===== config.mk =====
export PLATFORM = asap7
export DESIGN_NAME = mul_result_buffer_flat
export DESIGN_NICKNAME = d
export VERILOG_FILES = /design/src/rtl/mul_result_buffer_if.sv /design/src/rtl/mul_result_buffer.sv /design/src/flat_wrapper.sv
export SDC_FILE = /design/constraint.sdc
export NUM_CORES = 1
export LEC_CHECK = 0
export CORE_MARGIN = 1.2
export CORE_UTILIZATION = 50
export CORNER = BC
export DETAILED_ROUTE_END_ITERATION = 7
export DONT_BUFFER_PORTS = 1
export GPL_TIMING_DRIVEN = 0
export PLACE_DENSITY = 0.78
export SLEW_MARGIN = 25
export SYNTH_ARGS = -nofsm -noshare
export SYNTH_HDL_FRONTEND = slang
export SYNTH_SLANG_ARGS = --single-unit
export TNS_END_PERCENT = 50

===== constraint.sdc =====
# times in ps, capacitances in fF
create_clock -name clk -period 155 [get_ports clk]
set_clock_uncertainty 5 [all_clocks]
set_input_delay 15.5 -clock clk [delete_from_list [all_inputs] [get_ports clk]]
set_output_delay 15.5 -clock clk [all_outputs]
set_load 2 [all_outputs]

===== src/rtl/mul_result_buffer_if.sv =====
// Handshake and status bundle between the multiplier/writeback side (master)
// and the two-entry result buffer (slave).
interface mul_result_buffer_if #(
    parameter int DATA_W = 32,
    parameter int REG_W  = 5,
    parameter int CNT_W  = 8
);
    logic              in_valid;
    logic              in_ready;
    logic [DATA_W-1:0] in_result;
    logic              in_overflow;
    logic [REG_W-1:0]  in_rd;
    logic              out_valid;
    logic              out_ready;
    logic [DATA_W-1:0] out_result;
    logic [REG_W-1:0]  out_rd;
    logic              out_we;
    logic              trap_valid;
    logic [REG_W-1:0]  trap_rd;
    logic              ovf_sticky;
    logic [CNT_W-1:0]  ovf_count;
    logic              clr_status;

    modport master (
        output in_valid, in_result, in_overflow, in_rd, out_ready, clr_status,
        input  in_ready, out_valid, out_result, out_rd, out_we,
               trap_valid, trap_rd, ovf_sticky, ovf_count
    );

    modport slave (
        input  in_valid, in_result, in_overflow, in_rd, out_ready, clr_status,
        output in_ready, out_valid, out_result, out_rd, out_we,
               trap_valid, trap_rd, ovf_sticky, ovf_count
    );
endinterface


===== src/rtl/mul_result_buffer.sv =====
// Two-entry in-order buffer for multiplier results; accepted at edge N, visible on out_* in cycle N+1.
// Backpressure: in_ready drops only when both entries are held; overflowed results drain with out_we=0.
module mul_result_buffer #(
    parameter int DATA_W = 32,
    parameter int REG_W  = 5,
    parameter int CNT_W  = 8
) (
    input  logic               clk,
    input  logic               rst_n,
    mul_result_buffer_if.slave io_bus
);
    typedef struct packed {
        logic [DATA_W-1:0] result;
        logic              ovf;
        logic [REG_W-1:0]  rd;
    } entry_t;

    localparam logic [CNT_W-1:0] CNT_MAX = '1;

    entry_t           r_mem [2];
    logic             r_rptr;
    logic             r_wptr;
    logic [1:0]       r_occ;
    logic             r_trap_vld;
    logic [REG_W-1:0] r_trap_rd;
    logic             r_sticky;
    logic [CNT_W-1:0] r_cnt;

    entry_t w_head;
    logic   w_out_vld;
    logic   w_in_rdy;
    logic   w_enq;
    logic   w_deq;
    logic   w_enq_ovf;

    assign w_head    = r_mem[r_rptr];
    assign w_out_vld = (r_occ != 2'd0);
    assign w_in_rdy  = (r_occ != 2'd2);
    assign w_enq     = io_bus.in_valid & w_in_rdy;
    assign w_deq     = w_out_vld & io_bus.out_ready;
    assign w_enq_ovf = w_enq & io_bus.in_overflow;

    // Head fields are gated so an empty buffer presents all-zero outputs.
    assign io_bus.in_ready   = w_in_rdy;
    assign io_bus.out_valid  = w_out_vld;
    assign io_bus.out_result = w_out_vld ? w_head.result : '0;
    assign io_bus.out_rd     = w_out_vld ? w_head.rd : '0;
    assign io_bus.out_we     = w_out_vld & ~w_head.ovf;
    assign io_bus.trap_valid = r_trap_vld;
    assign io_bus.trap_rd    = r_trap_rd;
    assign io_bus.ovf_sticky = r_sticky;
    assign io_bus.ovf_count  = r_cnt;

    always_ff @(posedge clk or negedge rst_n) begin
        if (!rst_n) begin
            r_mem[0]   <= '0;
            r_mem[1]   <= '0;
            r_rptr     <= 1'b0;
            r_wptr     <= 1'b0;
            r_occ      <= 2'd0;
            r_trap_vld <= 1'b0;
            r_trap_rd  <= '0;
            r_sticky   <= 1'b0;
            r_cnt      <= '0;
        end else begin
            if (w_enq) begin
                r_mem[r_wptr] <= entry_t'{result: io_bus.in_result,
                                          ovf:    io_bus.in_overflow,
                                          rd:     io_bus.in_rd};
                r_wptr <= ~r_wptr;
            end
            if (w_deq) begin
                r_rptr <= ~r_rptr;
            end

            case ({w_enq, w_deq})
                2'b10:   r_occ <= r_occ + 2'd1;
                2'b01:   r_occ <= r_occ - 2'd1;
                default: r_occ <= r_occ;
            endcase

            r_trap_vld <= w_deq & w_head.ovf;
            if (w_deq & w_head.ovf) begin
                r_trap_rd <= w_head.rd;
            end

            // A same-cycle overflowed enqueue beats the clear.
            if (w_enq_ovf) begin
                r_sticky <= 1'b1;
            end else if (io_bus.clr_status) begin
                r_sticky <= 1'b0;
            end

            if (io_bus.clr_status) begin
                r_cnt <= w_enq_ovf ? {{(CNT_W-1){1'b0}}, 1'b1} : '0;
            end else if (w_enq_ovf && (r_cnt != CNT_MAX)) begin
                r_cnt <= r_cnt + {{(CNT_W-1){1'b0}}, 1'b1};
            end
        end
    end
endmodule

===== src/flat_wrapper.sv =====
// flat-port wrapper written by rule: the top's interface ports become plain ports
module mul_result_buffer_flat 
#(
    parameter int DATA_W = 32,
    parameter int REG_W  = 5,
    parameter int CNT_W  = 8
)
  (clk, rst_n, io_bus_in_valid, io_bus_in_result, io_bus_in_overflow, io_bus_in_rd, io_bus_out_ready, io_bus_clr_status, io_bus_in_ready, io_bus_out_valid, io_bus_out_result, io_bus_out_rd, io_bus_out_we, io_bus_trap_valid, io_bus_trap_rd, io_bus_ovf_sticky, io_bus_ovf_count);
  mul_result_buffer_if #(.DATA_W(DATA_W), .REG_W(REG_W), .CNT_W(CNT_W)) io_bus_i ();
  input  logic clk;
  input  logic rst_n;
  input wire logic [$bits(io_bus_i.in_valid)-1:0] io_bus_in_valid;
  input wire logic [$bits(io_bus_i.in_result)-1:0] io_bus_in_result;
  input wire logic [$bits(io_bus_i.in_overflow)-1:0] io_bus_in_overflow;
  input wire logic [$bits(io_bus_i.in_rd)-1:0] io_bus_in_rd;
  input wire logic [$bits(io_bus_i.out_ready)-1:0] io_bus_out_ready;
  input wire logic [$bits(io_bus_i.clr_status)-1:0] io_bus_clr_status;
  output wire logic [$bits(io_bus_i.in_ready)-1:0] io_bus_in_ready;
  output wire logic [$bits(io_bus_i.out_valid)-1:0] io_bus_out_valid;
  output wire logic [$bits(io_bus_i.out_result)-1:0] io_bus_out_result;
  output wire logic [$bits(io_bus_i.out_rd)-1:0] io_bus_out_rd;
  output wire logic [$bits(io_bus_i.out_we)-1:0] io_bus_out_we;
  output wire logic [$bits(io_bus_i.trap_valid)-1:0] io_bus_trap_valid;
  output wire logic [$bits(io_bus_i.trap_rd)-1:0] io_bus_trap_rd;
  output wire logic [$bits(io_bus_i.ovf_sticky)-1:0] io_bus_ovf_sticky;
  output wire logic [$bits(io_bus_i.ovf_count)-1:0] io_bus_ovf_count;
  assign io_bus_i.in_valid = io_bus_in_valid;
  assign io_bus_i.in_result = io_bus_in_result;
  assign io_bus_i.in_overflow = io_bus_in_overflow;
  assign io_bus_i.in_rd = io_bus_in_rd;
  assign io_bus_i.out_ready = io_bus_out_ready;
  assign io_bus_i.clr_status = io_bus_clr_status;
  assign io_bus_in_ready = io_bus_i.in_ready;
  assign io_bus_out_valid = io_bus_i.out_valid;
  assign io_bus_out_result = io_bus_i.out_result;
  assign io_bus_out_rd = io_bus_i.out_rd;
  assign io_bus_out_we = io_bus_i.out_we;
  assign io_bus_trap_valid = io_bus_i.trap_valid;
  assign io_bus_trap_rd = io_bus_i.trap_rd;
  assign io_bus_ovf_sticky = io_bus_i.ovf_sticky;
  assign io_bus_ovf_count = io_bus_i.ovf_count;
  mul_result_buffer #(.DATA_W(DATA_W), .REG_W(REG_W), .CNT_W(CNT_W)) u_core (.clk(clk), .rst_n(rst_n), .io_bus(io_bus_i));
endmodule

==> results.py, run 1 <==
metrics = {
    "min_path": {
        "hold_class": "primary input to flop",
        "hold-path-endpoint": "u_core.r_mem[43]",
        "holdPathStages": 4,
        "hold_start": "io_bus_in_overflow",
    },
    "floorplanning": {
        "initial_core_util": 0.5141,
        "die_w_um": 14.28,
        "ios": 98,
        "rows": 43,
        "die_h_um": 14.28,
        "core_area_um2": 137.3,
        "die_area_um2": 203.9,
    },
    "place": {
        "gp_congestion": 0.5356,
        "place_hpwl_um": 1035,
        "portBuffers": 0,
        "numPlacedInstances": 659,
    },
    "synthesis": {
        "synth_most_common_cell": "DFFASRHQNx1",
        "yosys.area_share.simple": 0.1929,
        "synth_common_cells": "95 x DFFASRHQNx1, 75 x NAND2x1, 52 x INVx1",
        "synth_top_area_cell": "DFFASRHQNx1",
        "yosysWarnings": 1,
        "synth_top_area_frac": 0.5102,
        "synth_compound_area_frac": 0.2124,
        "synth.area.top_cells": "DFFASRHQNx1 51%, NAND2x1 9.3%, AO21x1 6.3%",
        "synth_adder_area_share": 0,
        "synthFlopType": "DFFASRHQNx1",
        "synth-async-reset-ratio": 1.000,
        "synth_seq_cells": 95,
        "synth_comb_area_leader": "compound AO/OA/AOI/OAI gates",
        "ys_types": 34,
        "synth_xor_area_frac": 0.004545,
        "netlist_area_um2": 70.58,
        "synthesis.instances": 479,
        "ys_seq_area_frac": 0.5102,
        "syn_area_per_cell_um2": 0.1474,
    },
    "setup_path": {
        "r2r_end": "u_core.r_mem[1]",
        "cpMostUsedCell": "BUFx6f",
        "crit_type": "flop to primary output",
        "path_buf_inv": 3,
        "cp_max_fo": 6,
        "endpoint_kind": "primary output",
        "cp.required_ps": 135,
        "slowest_delay_ps": 48,
        "critPathLaunchType": "flop",
        "r2r_cells": 7,
        "cp_cell_sequence": "BUFx6f -> AND2x4 -> INVx6 -> BUFx6f -> OA211x2",
        "worstPathArrival_ps": 184,
        "path_delay_family": "flip-flops",
        "ff2ff_setup_slack_ps": -39,
        "r2r_start": "u_core.r_occ[0]",
        "critical_path.slowest_cell": "DFFASRHQNx1",
    },
    "cts": {
        "numCtsBuffers": 9,
        "clk_pin_slew_ps": 19,
        "cts-htree-levels": 3,
        "insertion_delay_ps": 49,
        "cts_root_buf": "BUFx4",
        "cts.path.max_buffers": 2,
        "cts_sinks": 95,
        "cts_tree": "built",
    },
    "timing": {
        "max_freq_mhz": 4884,
        "maxSlewHeadroom": 0.3058,
        "finalHoldViolations": 0,
        "setup_viol": 129,
        "fin_crit_sh": 1.321,
        "tns_ps": -3981,
        "finalWorstSetupSlack_ps": -49.77,
        "fin_crit_ps": 204.8,
        "worst-slew-pin-transition_ps": 222.1,
        "rsz0062_at_grt": "yes",
        "drv_slew": 0,
    },
    "grt": {
        "grtUsageTotal": 0.09764,
        "grt_max_degree": 96,
        "gr-total-overflow": 0,
        "grt_pass1_wl_um": 2613,
        "grt_pass1_vias": 5278,
    },
    "detailed_routing": {
        "wirelength_um": 1698,
        "wl_per_cell_um": 1.949,
        "drt_pre_antenna_iters": 4,
        "vias_per_cell": 6.429,
        "drc": 0,
        "ant_nets": 0,
        "drt_iter0_markers": 95,
        "vias": 5600,
    },
    "run_status": {
        "violations": "negative setup slack",
        "status": "finished with violations",
    },
    "cells_and_area": {
        "antenna_cells": 0,
        "drive_above_1_share": 0.4726,
        "fin_cells": 871,
        "fin_nets": 823,
        "syn2layout_area_growth_pct": 40.24,
    },
    "pwr": {
        "p_leak_nw": 52.24,
        "powerDensity_nw_per_um2": 53100,
        "vdd_drop_max_uv": 21070,
    },
    "flow_run": {
        "maxCapViolations": 0,
    },
}
==> power by group <==
group / leakage, nW / switching, W / total [W] / internal (W)
clock network: 1.72 / 0.000301 / 0.000631 / 0.000330
logic: 39.4 / 0.00128 / 0.00276 / 0.00148
registers: 11.1 / 0.000368 / 0.00187 / 0.00150
total: 52.2 / 0.00195 / 0.00526 / 0.00330
==> cells in the final DEF, fill, tap and decap left out, types with 2 or more instances in the layout <==
cell and count:
BUFx3 29, AND2x4 5, BUFx12f 15, BUFx4 10, BUFx8 7, BUFx6f 14, INVx3 3, AND2x2 4
NOR2x1 34, OA211x2 36, AO21x2 4, OA21x2 42, INVx2 2, AOI211x1 2, NOR2x2 13, OR3x1 11
TIEHIx1 95, AO211x2 2, DFFASRHQNx1 95, AO21x1 48, AND4x1 3, INVx1 51, NAND2x1 65, NAND2x2 11
OAI21x1 6, BUFx2 165
==> kinds of logic after synthesis <==
logic type | Yosys count
and+or+nand+nor | 152
xor gates and xnor gates | 2
AOI/OAI and AO/OA | 142
other | 1
buffers and inverters | 87
DFF | 95
==> stage by stage <==
| step | hold slack (ps) | worst slack, ps | instance area, µm² | total power [W] | utilization |
|---|---|---|---|---|---|
| final | 4.122 | -49.77 | 98.98 | 0.005256 | 0.7209 |
| after detailed placement | 1.470 | -28.54 | 79.11 | 0.004147 | 0.5762 |
| after floorplan | -6.404 | -17.56 | 76.60 | 0.003905 | - |
| after global placement | 0.7728 | -28.43 | 79.11 | 0.004118 | 0.5762 |
| after CTS | -3.557 | -51.15 | 95.00 | 0.005069 | 0.6919 |
| after global routing | 1.492 | -55.70 | 98.98 | 0.005419 | 0.7209 |
==> per-layer routing <==
layer  routed length (µm)  global-route usage
M2                    574              0.2128
M3                    870              0.2028
M4                    195             0.02856
M5                     57             0.03198
M6                      0                   0
M7                      0                   0
==> how the worst max path moves through the flow <==
stage | startpoint | endpoint | slack, ps | cells past startpoint
after global routing | u_core.r_occ[0] | io_bus_out_result[2] | -56 | 5
final | u_core.r_occ[0] | io_bus_out_result[3] | -50 | 5
after floorplan | u_core.io_bus.ovf_count[0] | u_core.io_bus.ovf_count[4] | -18 | 4
after CTS | u_core.r_occ[0] | io_bus_out_result[2] | -51 | 5
after detailed placement | u_core.r_occ[1] | u_core.r_mem[1] | -29 | 6
after global placement | u_core.r_occ[1] | u_core.r_mem[29] | -28 | 6
==> final cells by class <==
cell class / instances / area, µm²
sequential: 95 / 36.01
timing repair buffer: 198 / 16.14
clock buffer: 15 / 2.027
buffer: 29 / 4.972
fill: 653 / 38.32
tap: 86 / 2.508
tie: 95 / 4.155
clock inverter: 1 / 0.07290
inverter: 56 / 2.610
multi-input combinational: 296 / 30.49
==> worst min-delay path, delay by kind of cell <==
family | cells | cell delay [ps]
AOI/OAI and AO/OA | 1 | 15
buffers and inverters | 3 | 40
==> registers in the layout (all words and copies together), names as in the netlist <==
| signal | flops |
|---|---|
| u_core.io_bus.trap_rd | 5 |
| u_core.r_rptr | 1 |
| u_core.io_bus.ovf_count | 8 |
| u_core.io_bus.trap_valid | 1 |
| u_core.r_mem | 76 |
| u_core.r_wptr | 1 |
| u_core.r_occ | 2 |
| u_core.io_bus.ovf_sticky | 1 |
==> repair_timing <==
item | 4_1_cts | 5_1_grt
setup buffers | 18 | 10
endpoints found under the hold margin | 189 | 46
pin swaps | 16 | 17
setup endpoints to repair | 130 | 131
hold buffers | 140 | 24
gates cloned | 3 | 3
(Power assumes the default switching activity.)
==> inputs of run 2 (changes only) <==
Settings changed: CORE_ASPECT_RATIO set to 1.25, CTS_BUF_LIST set to BUFx8_ASAP7_75t_R, CTS_CLUSTER_SIZE set to 24.
==> run 2 against run 1 <==
The flow still finishes with violations (negative setup slack). Via count is 3.0% lower. Non-clock buffer count decreased by 39. Sequential share of layout area grew 1.1 points. Cell area down 2.8%. Flip-flop and latch count did not move. First-iteration DRC count rose by 23%. Maximum frequency grew 5.1%. Sequential power about the same. Highest routed layer unchanged.
==> results.py, run 2 (synthesized netlist as in run 1, its figures left out) <==
metrics = {
    "run_status": {
        "status": "finished with violations",
        "violations": "negative setup slack",
    },
    "detailed_routing": {
        "wirelength_um": 1631,
        "drt_iter0_markers": 117,
        "ant_nets": 0,
        "drt_pre_antenna_iters": 4,
        "vias_per_cell": 6.452,
        "wl_per_cell_um": 1.937,
        "vias": 5433,
        "drc": 0,
    },
    "place": {
        "place_hpwl_um": 1056,
        "gp_congestion": 0.5654,
        "numPlacedInstances": 669,
        "portBuffers": 0,
    },
    "cts": {
        "cts-htree-levels": 3,
        "cts_root_buf": "BUFx8",
        "cts.path.max_buffers": 2,
        "cts_tree": "built",
        "clk_pin_slew_ps": 14,
        "cts_sinks": 95,
        "insertion_delay_ps": 41,
        "numCtsBuffers": 9,
    },
    "setup_path": {
        "endpoint_kind": "primary output",
        "worstPathArrival_ps": 174,
        "cp_max_fo": 6,
        "cp.required_ps": 135,
        "critPathLaunchType": "flop",
        "crit_type": "flop to primary output",
    },
    "cells_and_area": {
        "final_common_cell": "BUFx2",
        "regMostFlops": "u_core.r_mem",
        "antenna_cells": 0,
        "layout_common_cells": "127 x BUFx2, 95 x DFFASRHQNx1, 95 x TIEHIx1",
        "drive_above_1_share": 0.4424,
        "fin_nets": 784,
        "syn2layout_area_growth_pct": 36.29,
        "fin_cells": 842,
        "largest_reg_flops": 76,
        "final_util": 0.7013,
    },
    "timing": {
        "drv_slew": 0,
        "fin_crit_ps": 194.9,
        "finalHoldViolations": 0,
        "max_freq_mhz": 5131,
        "setup_viol": 128,
        "maxSlewHeadroom": 0.4242,
        "rsz0062_at_grt": "yes",
        "fin_crit_sh": 1.257,
        "worst-slew-pin-transition_ps": 184.2,
        "finalWorstSetupSlack_ps": -39.91,
        "tns_ps": -3170,
        "holdWs_ps": 4.218,
    },
    "grt": {
        "grt_pass1_wl_um": 2587,
        "grt_max_degree": 57,
        "gr-total-overflow": 0,
        "grt_pass1_vias": 5292,
        "grtUsageTotal": 0.09836,
    },
    "floorplanning": {
        "ios": 98,
        "core_area_um2": 137.2,
        "die_area_um2": 204.3,
        "initial_core_util": 0.5146,
        "die_w_um": 13.03,
        "die_h_um": 15.68,
        "rows": 48,
    },
    "pwr": {
        "powerDensity_nw_per_um2": 54260,
        "p_leak_nw": 50.25,
        "vdd_drop_max_uv": 21350,
    },
    "min_path": {
        "hold_class": "primary input to flop",
    },
    "flow_run": {
        "maxCapViolations": 0,
    },
}
==> run 2: cell count changes in the layout (fill, tap and decap cells not counted), sizes merged <==
cell	before	now
BUF	242	199
INV	57	61
==> run 2: per-layer routing <==
layer / GRT usage / wire (µm) / vias to the layer above
M7: 0 / 0 / -
M6: 0 / 0 / 0
M5: 0.02758 / 68 / 0
M4: 0.02841 / 163 / 75
M3: 0.2189 / 875 / 372
M2: 0.2012 / 524 / 2993
M1: - / - / 1993
==> run 2: area by class of cell <==
cell class / count / area (µm²)
Timing Repair Buffer: 158 / 12.87
Fill cell: 630 / 40.97
Sequential cell: 95 / 36.01
Clock buffer: 11 / 1.925
Tie cell: 95 / 4.155
Clock inverter: 5 / 0.2916
Buffer: 30 / 5.220
Inverter: 56 / 2.610
Tap cell: 96 / 2.799
Multi-Input combinational cell: 296 / 30.31
==> run 2: final timing paths <==
path,end,depth (start not counted),slack (ps),from
min,u_core.io_bus.ovf_count[4],4,4,io_bus_clr_status
max in group asynchronous,u_core.r_occ[0],5,38,rst_n
min in group asynchronous,u_core.r_mem[44],4,10,rst_n
min reg2reg,u_core.io_bus.trap_rd[0],1,33,u_core.io_bus.trap_rd[0]
max reg2reg,u_core.r_mem[34],7,-32,u_core.r_occ[0]
max,io_bus_out_result[0],5,-40,u_core.r_occ[0]
==> run 2: timing repair <==
action                                 CTS  global route
gates cloned                             3             1
setup endpoints to repair              128           130
endpoints found under the hold margin  186             0
pin swaps                               10            12
setup buffers                           21             7
hold buffers                           126             0
==> run 2: critical path: stages (launching register included) <==
cell and delay (ps):
DFFASRHQNx1 46, BUFx6f 15, AND2x4 16, INVx6 7, BUFx6f 15, OA211x2 30
==> run 2: through the flow <==
step                instance area, µm²  setup slack, ps  total power (W)
floorplan                        76.60           -17.56         0.003905
global placement                 79.40           -28.14         0.004119
detailed placement               79.40           -29.13         0.004152
CTS                              94.81           -41.65         0.005136
global route                     96.20           -44.75         0.005379
finish                           96.20           -39.91         0.005220
==> run 2: where the power goes <==
group	switching, W	internal, W
sequential	0.000366	0.00150
clock	0.000313	0.000332
combinational	0.00127	0.00144
total	0.00195	0.00327
==> inputs of run 3 (changes only) <==
Settings changed: CTS_CLUSTER_DIAMETER set to 10, MAX_ROUTING_LAYER set to M5, SETUP_SLACK_MARGIN set to 40.0.
==> run 3 against run 2 <==
Sequential power is essentially flat. Hold slack lost 0.24 ps. Die area is the same. Largest power group unchanged. Non-clock buffer count grew 12. The run still ends with negative setup slack unresolved. Final cell count grew 1.4%. Critical endpoint is now u_core.r_mem[2]. Global-route usage grew 3.3 points. Routed wire length grew 2.9%. Total power grew 2.9%. Maximum frequency shrank 1.8%. Combinational power grew 6%. Sequential share of layout area shrank 0.86 points. Critical path depth grew 2.
==> results.py, run 3 (synthesized netlist as in run 1, its figures left out) <==
metrics = {
    "run_status": {
        "status": "finished with violations",
        "violations": "negative setup slack",
    },
    "floorplanning": {
        "die_area_um2": 204.3,
        "rows": 48,
        "ios": 98,
        "core_area_um2": 137.2,
        "die_h_um": 15.68,
        "die_w_um": 13.03,
        "initial_core_util": 0.5146,
    },
    "timing": {
        "holdWs_ps": 3.982,
        "fin_crit_sh": 1.280,
        "setup_viol": 129,
        "drv_slew": 0,
        "maxSlewHeadroom": 0.6024,
        "max_freq_mhz": 5040,
        "rsz0062_at_grt": "yes",
        "fin_crit_ps": 198.4,
        "worst-slew-pin-transition_ps": 127.2,
        "finalWorstSetupSlack_ps": -43.43,
        "finalHoldViolations": 0,
        "tns_ps": -4101,
    },
    "cells_and_area": {
        "antenna_cells": 0,
        "syn2layout_area_growth_pct": 39.50,
        "fin_nets": 796,
        "finalInstanceArea_um2": 98.46,
        "final_common_cell": "BUFx2",
        "largest_reg_flops": 76,
        "regMostFlops": "u_core.r_mem",
        "layout_common_cells": "129 x BUFx2, 95 x DFFASRHQNx1, 95 x TIEHIx1",
        "drive_above_1_share": 0.4604,
    },
    "place": {
        "place_hpwl_um": 1060,
        "gp_congestion": 0.6226,
        "place_area_um2": 79.69,
        "portBuffers": 0,
    },
    "detailed_routing": {
        "dr_wl_m3_um": 898,
        "vias_per_cell": 6.422,
        "drt_iter0_markers": 113,
        "drc": 0,
        "vias": 5484,
        "m2_length_um": 538,
        "wirelength_um": 1678,
        "wl_per_cell_um": 1.965,
        "ant_nets": 0,
        "dr_wl_m4_um": 174,
        "drt_pre_antenna_iters": 4,
    },
    "setup_path": {
        "crit_type": "flop to flop",
        "critPathLaunchType": "flop",
        "endpoint_kind": "flop",
        "cp.required_ps": 178,
        "path_buf_inv": 5,
        "cp_max_fo": 10,
        "slowest_delay_ps": 47,
        "path_delay_family": "buffers and inverters",
        "critical_path.slowest_cell": "DFFASRHQNx1",
        "worstPathArrival_ps": 221,
        "cp_cell_sequence": "BUFx3 -> INVx3 -> AO211x2 -> BUFx6f -> BUFx3 -> BUFx6f -> OA21x2",
    },
    "cts": {
        "clk_pin_slew_ps": 14,
        "numCtsBuffers": 9,
        "cts_sinks": 95,
        "cts-htree-levels": 3,
        "cts_tree": "built",
        "insertion_delay_ps": 42,
        "cts_root_buf": "BUFx8",
        "cts.path.max_buffers": 2,
    },
    "grt": {
        "gr-total-overflow": 0,
        "use_m3": 0.2221,
        "gr-max-usage-layer": "M3",
        "grt_pass1_wl_um": 2656,
        "grt_max_degree": 54,
        "grtUsageTotal": 0.1311,
        "use_m2": 0.2095,
        "grt_pass1_vias": 5294,
        "use_m4": 0.02723,
    },
    "pwr": {
        "switching_share": 0.3725,
        "power_frac_clock": 0.119,
        "powerDensity_nw_per_um2": 54540,
        "comb_power_share": 0.531,
        "vdd_drop_max_uv": 20120,
        "p_int_w": 0.003370,
        "power.switching_w": 0.002000,
        "p_leak_nw": 52.75,
        "p_seq_frac": 0.350,
    },
    "min_path": {
        "hold_class": "primary input to flop",
    },
    "flow_run": {
        "maxCapViolations": 0,
    },
}
-- run 3: cell types whose count changed in the layout (fill, tap and decap cells not counted), sizes merged --
| cell | delta |
|---|---|
| INV | +1 |
| BUF | +11 |
-- run 3: final cells by class --
cell class | instances | area [µm²]
Buffer | 31 | 5.526
Clock buffer | 10 | 1.750
Clock inverter | 6 | 0.4374
Fill cell | 608 | 38.71
Inverter | 56 | 2.814
Multi-Input combinational cell | 296 | 30.53
Sequential cell | 95 | 36.01
Tap cell | 96 | 2.799
Tie cell | 95 | 4.155
Timing Repair Buffer | 169 | 14.43
-- run 3: repair_timing --
| item | in CTS | in global routing |
|---|---|---|
| setup buffers | 29 | 3 |
| setup endpoints to repair | 149 | 176 |
| cloned | 7 | 2 |
| hold endpoints to repair | 186 | 0 |
| hold buffers | 128 | 0 |
| pin swaps | 16 | 20 |
-- run 3: path summary, 6_finish.rpt --
kind                                                from  slack (ps)  depth (start not counted)                         end
min in group asynchronous                          rst_n          11                          4            u_core.r_mem[40]
worst max-delay path                     u_core.r_occ[1]         -43                          7             u_core.r_mem[2]
worst min register to register  u_core.io_bus.trap_rd[1]          33                          1    u_core.io_bus.trap_rd[1]
worst max register to register           u_core.r_occ[1]         -43                          7             u_core.r_mem[2]
worst min-delay path                   io_bus_clr_status           4                          4  u_core.io_bus.ovf_count[4]
max in group asynchronous                          rst_n          63                          5            u_core.r_mem[65]
-- run 3: worst register-to-register path, stage by stage (launching register included) --
cell and delay, ps:
DFFASRHQNx1 47, BUFx3 21, INVx3 12, AO211x2 29, BUFx6f 19, BUFx3 18
BUFx6f 15, OA21x2 20
-- run 3: metrics by stage --
stage | setup WS (ps) | power (W) | instances | util
after global routing | -48.21 | 0.005536 | 854 | 0.7178
after global placement | -28.59 | 0.004134 | 669 | 0.5810
after floorplan | -17.56 | 0.003924 | 573 | -
final | -43.43 | 0.005370 | 854 | 0.7178
after CTS | -42.44 | 0.005249 | 849 | 0.7071
after detailed placement | -29.06 | 0.004169 | 669 | 0.5810
-- run 3: power by group through the flow --
| stage | Clock (W) | Sequential, W | Combinational [W] |
|---|---|---|---|
| global placement | 0 | 0.00188 | 0.00226 |
| finish | 0.000638 | 0.00188 | 0.00285 |
| detailed placement | 0 | 0.00189 | 0.00228 |
| floorplan | 0 | 0.00186 | 0.00207 |
| global route | 0.000672 | 0.00190 | 0.00296 |
| CTS | 0.000642 | 0.00187 | 0.00274 |
-- run 3: routing by layer --
| metal | part of all wire | vias up |
|---|---|---|
| M1 | - | 2017 |
| M2 | 0.32 | 2985 |
| M3 | 0.54 | 407 |
| M4 | 0.10 | 75 |
| M5 | 0.040 | 0 |
| M6 | 0 | 0 |
| M7 | 0 | - |
